--- src/rtl/filt_pkg.sv ---
// Shared types and constants for the guitar filter datapath.
// Used by the sample sequencer and the diffEq core wrapper.
package filt_pkg;

  typedef enum logic [1:0] {
    ST_IDLE   = 2'd0,
    ST_SETTLE = 2'd1,
    ST_HOLD   = 2'd2
  } seq_state_t;

  localparam logic FT_LPF = 1'b0;
  localparam logic FT_HPF = 1'b1;

  localparam int CNT_W = 4;
  localparam int OVR_W = 8;

  function automatic int midscale(int n);
    return 1 << (n - 1);
  endfunction

endpackage

--- src/rtl/filt_sample_seq.sv ---
// Sample sequencer: holds x/y history for the diffEq core, waits
// for it to settle, then hands the result to the DAC side.
module filt_sample_seq
  import filt_pkg::*;
#(
  parameter int N      = 10,
  parameter int SETTLE = 2
) (
  input  logic                clk,
  input  logic                reset_n,
  input  logic                clear,
  input  logic                in_valid,
  input  logic [N-1:0]        in_sample,
  output logic                in_ready,
  output logic [1:0][N-1:0]   filt_x,
  output logic [N-1:0]        filt_y,
  input  logic [N-1:0]        filt_out,
  output logic                out_valid,
  input  logic                out_ready,
  output logic [N-1:0]        out_sample,
  output logic [OVR_W-1:0]    overrun_cnt
);

  localparam int         MID_I  = midscale(N);
  localparam logic [N-1:0] MID  = MID_I[N-1:0];
  localparam int         INIT_I = SETTLE - 1;
  localparam logic [CNT_W-1:0] CNT_INIT = INIT_I[CNT_W-1:0];
  localparam logic [OVR_W-1:0] OVR_MAX  = '1;

  seq_state_t       state;
  logic [CNT_W-1:0] cnt;
  logic             drop;

  // strobes arriving while busy are lost; the source never waits
  assign drop = in_valid & ~in_ready;

  always_ff @(posedge clk or negedge reset_n) begin
    if (!reset_n) begin
      state       <= ST_IDLE;
      cnt         <= '0;
      in_ready    <= 1'b1;
      filt_x[0]   <= MID;
      filt_x[1]   <= MID;
      filt_y      <= MID;
      out_sample  <= MID;
      out_valid   <= 1'b0;
      overrun_cnt <= '0;
    end else if (clear) begin
      state       <= ST_IDLE;
      cnt         <= '0;
      in_ready    <= 1'b1;
      filt_x[0]   <= MID;
      filt_x[1]   <= MID;
      filt_y      <= MID;
      out_sample  <= MID;
      out_valid   <= 1'b0;
      overrun_cnt <= '0;
    end else begin
      if (drop && overrun_cnt != OVR_MAX)
        overrun_cnt <= overrun_cnt + 1'b1;

      unique case (state)
        ST_IDLE: begin
          if (in_valid) begin
            filt_x[1] <= filt_x[0];
            filt_x[0] <= in_sample;
            cnt       <= CNT_INIT;
            in_ready  <= 1'b0;
            state     <= ST_SETTLE;
          end
        end
        ST_SETTLE: begin
          if (cnt == '0) begin
            out_sample <= filt_out;
            filt_y     <= filt_out;
            out_valid  <= 1'b1;
            state      <= ST_HOLD;
          end else begin
            cnt <= cnt - 1'b1;
          end
        end
        ST_HOLD: begin
          if (out_ready) begin
            out_valid <= 1'b0;
            in_ready  <= 1'b1;
            state     <= ST_IDLE;
          end
        end
        default: begin
          state    <= ST_IDLE;
          in_ready <= 1'b1;
        end
      endcase
    end
  end

endmodule
--- config.mk ---
export PLATFORM = asap7
export DESIGN_NAME = filt_sample_seq
export DESIGN_NICKNAME = d
export VERILOG_FILES = /design/src/rtl/filt_pkg.sv /design/src/rtl/filt_sample_seq.sv
export SDC_FILE = /design/constraint.sdc
export NUM_CORES = 1
export LEC_CHECK = 0
export ABC_AREA = 0
export ABC_CLOCK_PERIOD_IN_PS = 330
export BUFFER_PORTS_ARGS = -buffer_cell BUFx2_ASAP7_75t_R
export CAP_MARGIN = 20
export CORE_AREA = 2.5 2.5 11.1 11.3
export CORNER = TC
export DETAILED_ROUTE_END_ITERATION = 7
export DIE_AREA = 0 0 13.6 13.8
export PLACE_DENSITY = 0.71
export SKIP_LAST_GASP = 1
export SLEW_MARGIN = 20
export SYNTH_ARGS = -nofsm -noshare
export SYNTH_HDL_FRONTEND = slang
export SYNTH_SLANG_ARGS = --single-unit
--- constraint.sdc ---
# times in ps, capacitances in fF
create_clock -name clk -period 330 [get_ports clk]
set_input_delay 0 -clock clk [delete_from_list [all_inputs] [get_ports clk]]
set_output_delay 0 -clock clk [all_outputs]
set_load 0.5 [all_outputs]
==> flow_summary.yaml, run 1 <==
synthesis:
  yosysSeqAreaShare_pct: 54.0
  synthTopCellsByCount: "46 x DFFASRHQNx1, 46 x INVx1, 18 x AO32x1, 16 x NAND2x1, 14 x BUFx2"
  synth_top_flop_cell: "DFFASRHQNx1"
  synthTopCellsByArea: "DFFASRHQNx1 54%, AO32x1 6.5%, INVx1 6.2%, NAND2x1 4.3%, OA211x2 4.3%"
  synth_cell_type_count: 28
  syn-instance-count: 219
  async_reset_ff_share_pct: 100
  ys_ff_latch: 46
  synth.avg_cell_area_sq_um: 0.147
  synth_top_area_share_pct: 54.0
  syn-cell-area_sq_um: 32.3
  yosys.area.top_type: "DFFASRHQNx1"
  ys_warn_count: 1
critical_path:
  crit_fanout: 10
  critPathLaunch: "state[1]$_DFFE_PN0P_"
  setup.worst_path.class: "reg -> reg"
  cp_data_required_time_ps: 372
  r2r-start: "state[1]$_DFFE_PN0P_"
  cp-endpoint: "out_sample[6]$_DFFE_PN0P_"
  worstPathArrival_ps: 325
  start_kind: "flop"
  r2r_slack_ps: 46
  crit_path_end_kind: "flop"
  r2r_cells: 5
  r2r-end: "out_sample[6]$_DFFE_PN0P_"
grt:
  grt_max_degree: 37
  overflow: 0
  grt_pass1_vias: 2585
  grt_pass1_wl_mm: 1.31
  grt_use_total_pct: 5.40
cells_and_area:
  area.growth.synth_to_final_pct: 42.3
  fin_cells: 463
  layout-drive-gt1-share_pct: 48.1
  layout.nets: 425
  diodes: 0
min_path:
  hold_path.class: "in -> reg"
cts:
  cts_setup_buffers: 0
  clkTransAtPathRegs_ps: 40
  cts_buffer_depth: 2
  cts_sinks: 46
  cts-root-buf: "BUFx2"
  cts_tree: "built"
  clock_latency_ps: 56
  numCtsBuffers: 5
  h-tree-depth: 2
floorplanning:
  dieArea_sq_um: 188
  die_x_um: 13.6
  start_util_pct: 45.2
  pin_count: 75
  num_rows: 31
  die_y_um: 13.8
  core_sq_um: 71.4
detailed_routing:
  drt_first_pass_iters: 3
  ant_nets: 0
  drt_iter0_drc: 68
  drc: 0
  routedWlPerCell_um: 1.80
  routed_via_density: 5.92
  drt_wl_total_um: 835
  vias: 2740
power:
  power_density_nw_per_um2: 6360
  max-vdd-ir-drop_v: 0.00240
  p_leak_nw: 33.0
placed_design:
  portBuffers: 74
  place_congestion: 0.564
  place_hpwl_um: 595
  post-place-cells: 383
timing:
  final.setup.tns_ps: 0
  tightest_slew_ps: 89.6
  fmax_mhz: 3520
  hold_viol_final: 0
  fin_crit_ps: 284
  rsz0062_at_grt: "no"
  fin_skew_ps: 6.01
  finalSetupViolCount: 0
  slew_viol_final: 0
  period_share_pct: 86.0
  hold_ws_ps: 3.33
  maxSlewHeadroom_pct: 72.0
job:
  maxCapViolCount: 0
status:
  status: "complete, no violations"
[cell type report]
class	count	area, sq um
tie cells	46	2.01
repair buffers	149	10.9
fillers	389	25.4
multi-input cells	105	11.1
flip-flops and latches	46	17.4
clock buffers	6	0.437
inverters	47	2.08
well taps	62	1.81
clock inverters	2	0.160
[worst min path at each step]
stage	start	to	slack [ps]	cells after the start
6_report	in_sample[4]	filt_x[4]$_DFFE_PN0P_	3	4
5_1_grt	in_sample[8]	filt_x[8]$_DFFE_PN0P_	0.3	5
4_1_cts	in_sample[6]	filt_x[6]$_DFFE_PN0P_	0.05	4
3_5_place_dp	reset_n	out_sample[5]$_DFFE_PN0P_	16	1
3_3_place_gp	reset_n	out_sample[5]$_DFFE_PN0P_	16	1
2_1_floorplan	reset_n	filt_x[19]$_DFFE_PN1P_	-27	0
[stage by stage]
| stage | power (W) | instance area (sq um) | worst slack, ps | util, % |
|---|---|---|---|---|
| floorplan | 0.000180 | 34.3 | 82.0 | - |
| global placement | 0.000204 | 40.1 | 72.8 | 56.2 |
| detailed placement | 0.000204 | 40.1 | 69.8 | 56.2 |
| CTS | 0.000292 | 45.8 | 51.7 | 64.2 |
| global route | 0.000304 | 46.0 | 40.1 | 64.4 |
| finish | 0.000292 | 46.0 | 46.1 | 64.4 |
[logic make-up after synthesis]
| kind of cell | Yosys count | synth area share, % |
|---|---|---|
| xor+xnor | 1 | 0.497 |
| buf+inv | 67 | 11.4 |
| flops | 46 | 54.0 |
| compound gates | 54 | 19.7 |
| other cells | 1 | 0.135 |
| simple gates | 50 | 14.3 |
[state kept, by name, indices dropped and copies added (netlist names)]
register     flops
filt_x          20
out_sample      10
overrun_cnt      8
cnt              4
state            2
in_ready         1
out_valid        1
[routing by layer]
layer	GRT usage [%]	part of all wire (%)	wire length (um)	vias up
M5	1.87	4.9	41	0
M7	0	0	0	-
M6	0	0	0	0
M4	3.10	12	103	49
M2	10.5	33	275	1461
M1	-	-	-	1045
M3	10.9	50	415	185
[repair_timing]
action,4_1_cts,5_1_grt
endpoints found under the hold margin,48,2
hold buffers,70,2
resized for setup,0,0
[layout by cell type, fill, tap and decap left out, drive strengths merged]
cell       netlist  layout
AO21             3       3
AO31             1       1
XNOR2            1       1
AO32            18      18
OR4              5       5
AND4             3       3
NOR2             5       5
OAI22            2       2
NOR3             1       1
TIEHI            1      46
OA21            10      10
INV             47      49
AND5             1       1
AND2             4       4
OA211           12      12
OA22             3       3
OR2              3       3
AOI22            1       1
DFFASRHQN       46      46
AOI21            4       4
AND3             3       3
BUF             20     155
NAND2           16      16
OR3              9       9
[power by group]
group	internal, W	switching, W
clock	0.0000212	0.0000539
combinational	0.0000459	0.0000437
sequential	0.000119	0.00000805
[worst max-delay path, stage by stage (launching register included)]
cell and delay, ps:
DFFASRHQNx1 84, INVx1 32, OR3x1 50, NOR2x1 43, AO32x1 39, BUFx2 19
(Power assumes the default switching activity.)
==> run 2: changes to the inputs <==
--- a/config.mk
+++ b/config.mk
@@ -13,6 +13,7 @@
 export CORNER = TC
 export DETAILED_ROUTE_END_ITERATION = 7
 export DIE_AREA = 0 0 13.6 13.8
+export MAX_ROUTING_LAYER = M5
 export PLACE_DENSITY = 0.71
 export SKIP_LAST_GASP = 1
 export SLEW_MARGIN = 20
==> run 2 against run 1 <==
  * Worst setup slack worse by 1.9 ps
  * Clock power is 17% higher
  * Cell area up 0.32%
  * Via count grew 1.4%
  * Combinational power shrank 0.8%
  * Utilization up 0.20 points
  * Total power is 4.0% higher
  * Clock-buffer cell count rose by 1
==> flow_summary.yaml, run 2 (synthesis gave the netlist of run 1 again) <==
cts:
  cts-root-buf: "BUFx2"
  h-tree-depth: 2
  cts_tree: "built"
  clkTransAtPathRegs_ps: 44
  cts_sinks: 46
  numCtsBuffers: 5
  clock_latency_ps: 57
  cts_setup_buffers: 0
  cts_buffer_depth: 2
timing:
  period_share_pct: 86.6
  layout_setup_ws_ps: 44.3
  final.setup.tns_ps: 0
  finalSetupViolCount: 0
  slew_viol_final: 0
  hold_viol_final: 0
  maxSlewHeadroom_pct: 71.4
  rsz0062_at_grt: "no"
  fin_crit_ps: 286
  fin_skew_ps: 6.38
  tightest_slew_ps: 91.7
  fmax_mhz: 3500
power:
  max-vdd-ir-drop_v: 0.00182
  p_leak_nw: 33.2
  power_density_nw_per_um2: 6600
cells_and_area:
  diodes: 0
  multi_input_comb_area_sq_um: 11.1
  area.growth.synth_to_final_pct: 42.8
  layout.nets: 425
  largest_reg_flops: 20
  top_register: "filt_x"
  reg.largest.list: "filt_x x20, out_sample x10, overrun_cnt x8"
  layout-drive-gt1-share_pct: 48.1
  final_cell_mix: "152 x BUFx2, 46 x INVx1, 46 x DFFASRHQNx1, 46 x TIEHIx1, 18 x AO32x1"
  ff_latch_area_sq_um: 17.4
  layout_commonest_cell: "BUFx2"
  fillers: 373
grt:
  grt_max_degree: 37
  grt_use_total_pct: 7.05
  grt_pass1_vias: 2658
  grt_pass1_wl_mm: 1.32
  overflow: 0
detailed_routing:
  ant_nets: 0
  routed_via_density: 6.00
  drt_iter0_drc: 162
  vias: 2778
  drc: 0
  routedWlPerCell_um: 1.80
  drt_first_pass_iters: 2
  drt_wl_total_um: 833
floorplanning:
  die_y_um: 13.8
  die_x_um: 13.6
  dieArea_sq_um: 188
  start_util_pct: 45.2
  num_rows: 31
  pin_count: 75
  core_sq_um: 71.4
critical_path:
  crit_path_end_kind: "flop"
  slowest_stage: "DFFASRHQNx1"
  max_stage_delay_ps: 85
  worstPathArrival_ps: 329
  path_cells: "INVx1 > OR3x1 > NOR2x1 > AO32x1 > BUFx2"
  start_kind: "flop"
  cp_data_required_time_ps: 373
  path_delay_family: "simple AND/OR/NAND/NOR gates"
  crit_buf_inv: 2
  crit_fanout: 10
  setup.worst_path.class: "reg -> reg"
job:
  maxCapViolCount: 0
min_path:
  hold_path.class: "in -> reg"
placed_design:
  place_congestion: 0.590
  dpl_worst_slack_ps: 67.7
  portBuffers: 74
  place_hpwl_um: 598
status:
  status: "complete, no violations"
-- run 2: repair_timing --
item / in CTS / in global routing
hold buffers: 69 / 3
endpoints found under the setup margin: 0 / 0
gates resized for setup: 0 / 0
hold endpoints to repair: 48 / 3
-- run 2: worst min-delay path, cell delays in order --
cell and delay [ps]:
BUFx2 15, BUFx2 17, BUFx2 17, AO32x1 18, BUFx2 18
-- run 2: per-layer routing --
| metal | global-route usage, % | wire length [um] | vias up |
|---|---|---|---|
| M7 | - | 0 | - |
| M6 | - | 0 | 0 |
| M5 | 2.14 | 49 | 0 |
| M4 | 3.01 | 111 | 47 |
| M3 | 11.1 | 423 | 187 |
| M2 | 10.1 | 248 | 1499 |
| M1 | - | - | 1045 |
-- run 2: through the flow --
step	instances	power [W]	utilization (%)	cell area, sq um	hold slack, ps
floorplan	264	0.000180	-	34.3	-26.7
global placement	383	0.000204	56.2	40.1	13.7
detailed placement	383	0.000204	56.2	40.1	14.4
CTS	460	0.000304	64.3	45.9	0.223
global route	463	0.000315	64.6	46.1	1.13
finish	463	0.000304	64.6	46.1	3.68
-- run 2: power breakdown --
group | internal (W) | switching, W | total [W]
sequential | 0.000119 | 0.00000814 | 0.000128
clock | 0.0000331 | 0.0000546 | 0.0000877
combinational | 0.0000456 | 0.0000432 | 0.0000889
-- run 2: layout make-up --
class / count / share of cell area, %
flip-flops and latches: 46 / 37.8
repair buffers: 149 / 23.6
inverters: 47 / 4.52
clock buffers: 7 / 1.39
well taps: 62 / 3.92
multi-input cells: 105 / 24.1
clock inverters: 1 / 0.221
tie cells: 46 / 4.36
-- run 2: final timing paths --
kind                                       from                   endpoint  slack (ps)  depth (start not counted)
min in group asynchronous               reset_n  out_sample[2]$_DFFE_PN0P_           5                          5
max in group asynchronous               reset_n       in_ready$_DFFE_PN1P_         262                          5
min                                in_sample[8]      filt_x[8]$_DFFE_PN0P_           4                          5
max reg2reg                state[1]$_DFFE_PN0P_  out_sample[6]$_DFFE_PN0P_          44                          5
min reg2reg                  cnt[1]$_DFFE_PN0P_         cnt[1]$_DFFE_PN0P_          62                          1
max                        state[1]$_DFFE_PN0P_  out_sample[6]$_DFFE_PN0P_          44                          5
==> run 3: changes to the inputs <==
--- a/config.mk
+++ b/config.mk
@@ -9,12 +9,12 @@
 export ABC_CLOCK_PERIOD_IN_PS = 330
 export BUFFER_PORTS_ARGS = -buffer_cell BUFx2_ASAP7_75t_R
 export CAP_MARGIN = 20
-export CORE_AREA = 2.5 2.5 11.1 11.3
+export CORE_AREA = 2.5 2.5 11.4 11.6
 export CORNER = TC
 export DETAILED_ROUTE_END_ITERATION = 7
-export DIE_AREA = 0 0 13.6 13.8
+export DIE_AREA = 0 0 13.9 14.1
 export MAX_ROUTING_LAYER = M5
-export PLACE_DENSITY = 0.71
+export PLACE_DENSITY = 0.67
 export SKIP_LAST_GASP = 1
 export SLEW_MARGIN = 20
 export SYNTH_ARGS = -nofsm -noshare
==> run 3 against run 2 <==
  * Clock power increased by 4.6%
  * Cell area rose by 0.60%
  * Clock skew shrank 0.86 ps
  * Total power is 1.2% higher
  * Sequential share of layout area shrank 0.23 points
  * Critical path depth increased by 1
  * Sequential power is essentially flat
  * Die area grew 4.4%
  * First-iteration DRC count decreased by 57%
  * Hold slack is essentially flat
  * Largest cell class unchanged
==> flow_summary.yaml, run 3 (synthesis gave the netlist of run 1 again) <==
cells_and_area:
  reg.largest.list: "filt_x x20, out_sample x10, overrun_cnt x8"
  largest_reg_flops: 20
  final_cell_mix: "153 x BUFx2, 46 x INVx1, 46 x DFFASRHQNx1, 46 x TIEHIx1, 18 x AO32x1"
  layout.nets: 427
  top_register: "filt_x"
  fin_cells: 467
  layout-drive-gt1-share_pct: 48.4
  area.growth.synth_to_final_pct: 43.7
  layout_commonest_cell: "BUFx2"
  diodes: 0
min_path:
  hold_path.class: "in -> reg"
critical_path:
  r2r_cells: 6
  worstPathArrival_ps: 329
  r2r-end: "filt_x[0]$_DFFE_PN0P_"
  setup.worst_path.class: "reg -> reg"
  cp-endpoint: "filt_x[0]$_DFFE_PN0P_"
  r2r_slack_ps: 42
  start_kind: "flop"
  cp_data_required_time_ps: 371
  crit_fanout: 28
  crit_path_end_kind: "flop"
  critPathLaunch: "state[1]$_DFFE_PN0P_"
  r2r-start: "state[1]$_DFFE_PN0P_"
timing:
  slew_viol_final: 0
  fmax_mhz: 3470
  rsz0062_at_grt: "no"
  finalSetupViolCount: 0
  fin_crit_ps: 288
  final.setup.tns_ps: 0
  fin_skew_ps: 5.52
  period_share_pct: 87.3
  tightest_slew_ps: 134
  hold_viol_final: 0
  maxSlewHeadroom_pct: 58.0
power:
  seqPwrFrac_pct: 41.5
  p_comb_share_pct: 28.7
  p_sw_share_pct: 34.0
  p_switching_w: 0.000105
  clkPwrFrac_pct: 29.8
  power_density_nw_per_um2: 6630
  p_leak_nw: 33.4
  internal_power_w: 0.000203
  max-vdd-ir-drop_v: 0.00213
detailed_routing:
  vias: 2695
  routedWlPerCell_um: 1.75
  drc: 0
  topRoutingLayerUsed: "M5"
  wl_m2_um: 262
  ant_nets: 0
  wl_m4_um: 137
  wl_m3_um: 372
  drt_iter0_drc: 69
  routed_via_density: 5.77
  drt_wl_total_um: 815
  drt_first_pass_iters: 4
grt:
  overflow: 0
  grt_use_total_pct: 6.53
  grt_pass1_wl_mm: 1.28
  grt_max_degree: 37
  grt_pass1_vias: 2543
cts:
  cts_tree: "built"
  numCtsBuffers: 5
  cts-root-buf: "BUFx2"
  h-tree-depth: 2
  cts_setup_buffers: 0
  cts_sinks: 46
  cts_buffer_depth: 2
  clock_latency_ps: 56
  clkTransAtPathRegs_ps: 44
placed_design:
  post-place-cells: 385
  place_hpwl_um: 585
  place_congestion: 0.571
  portBuffers: 74
floorplanning:
  num_rows: 32
  pin_count: 75
  start_util_pct: 42.2
  die_x_um: 13.9
  dieArea_sq_um: 196
  core_sq_um: 76.5
  die_y_um: 14.1
status:
  status: "complete, no violations"
job:
  maxCapViolCount: 0
==> run 3: cell types whose count changed in the layout (fill, tap and decap cells not counted) <==
cell    delta
BUFx10     -1
BUFx2      +1
BUFx8      +2
==> run 3: what timing repair did <==
| item | CTS | global route |
|---|---|---|
| resized for setup | 0 | 0 |
| hold endpoints to repair | 58 | 5 |
| hold buffers | 69 | 5 |
==> run 3: how the worst min path moves through the flow <==
stage | start | end | slack [ps] | cells past startpoint
2_1_floorplan | reset_n | filt_x[19]$_DFFE_PN1P_ | -27 | 0
3_3_place_gp | filt_out[9] | out_sample[9]$_DFFE_PN1P_ | 23 | 3
6_report | filt_out[5] | out_sample[5]$_DFFE_PN0P_ | 4 | 5
4_1_cts | in_sample[3] | filt_x[3]$_DFFE_PN0P_ | 0.02 | 4
5_1_grt | filt_out[8] | out_sample[8]$_DFFE_PN0P_ | 1 | 5
3_5_place_dp | filt_out[9] | out_sample[9]$_DFFE_PN1P_ | 23 | 3
==> run 3: final cells by class <==
class	count	area [sq um]
inverters	47	2.08
well taps	64	1.87
flip-flops and latches	46	17.4
clock buffers	7	0.714
tie cells	46	2.01
repair buffers	151	11.1
multi-input cells	105	11.1
fillers	411	30.1
clock inverters	1	0.102
==> run 3: power by group through the flow <==
stage	sequential (W)	clock, W	combinational, W
after detailed placement	0.000132	0	0.0000726
after floorplan	0.000130	0	0.0000507
final	0.000128	0.0000917	0.0000883
after global placement	0.000132	0	0.0000722
after global routing	0.000128	0.0000971	0.0000944
after CTS	0.000128	0.0000930	0.0000879
==> run 3: per-layer routing <==
layer	track usage, %	up-vias
M1	-	1049
M3	9.75	180
M4	3.79	39
M6	-	0
M2	9.35	1427
M7	-	-
M5	1.74	0
==> run 3: critical path: stages, from the launching register on <==
cell and delay (ps):
DFFASRHQNx1 85, INVx1 33, OR3x1 35, BUFx3 37, NAND2x1 21, OA211x2 29, BUFx2 19
==> run 3: through the flow <==
step	power, W	cell area (sq um)	hold slack, ps	util (%)	worst slack, ps
3_5_place_dp	0.000204	40.2	22.8	52.5	67.9
6_report	0.000308	46.4	3.67	60.6	41.9
5_1_grt	0.000320	46.4	1.01	60.6	33.6
3_3_place_gp	0.000204	40.2	22.8	52.5	71.1
2_1_floorplan	0.000180	34.3	-26.7	-	82.0
4_1_cts	0.000309	46.0	0.0180	60.2	47.2
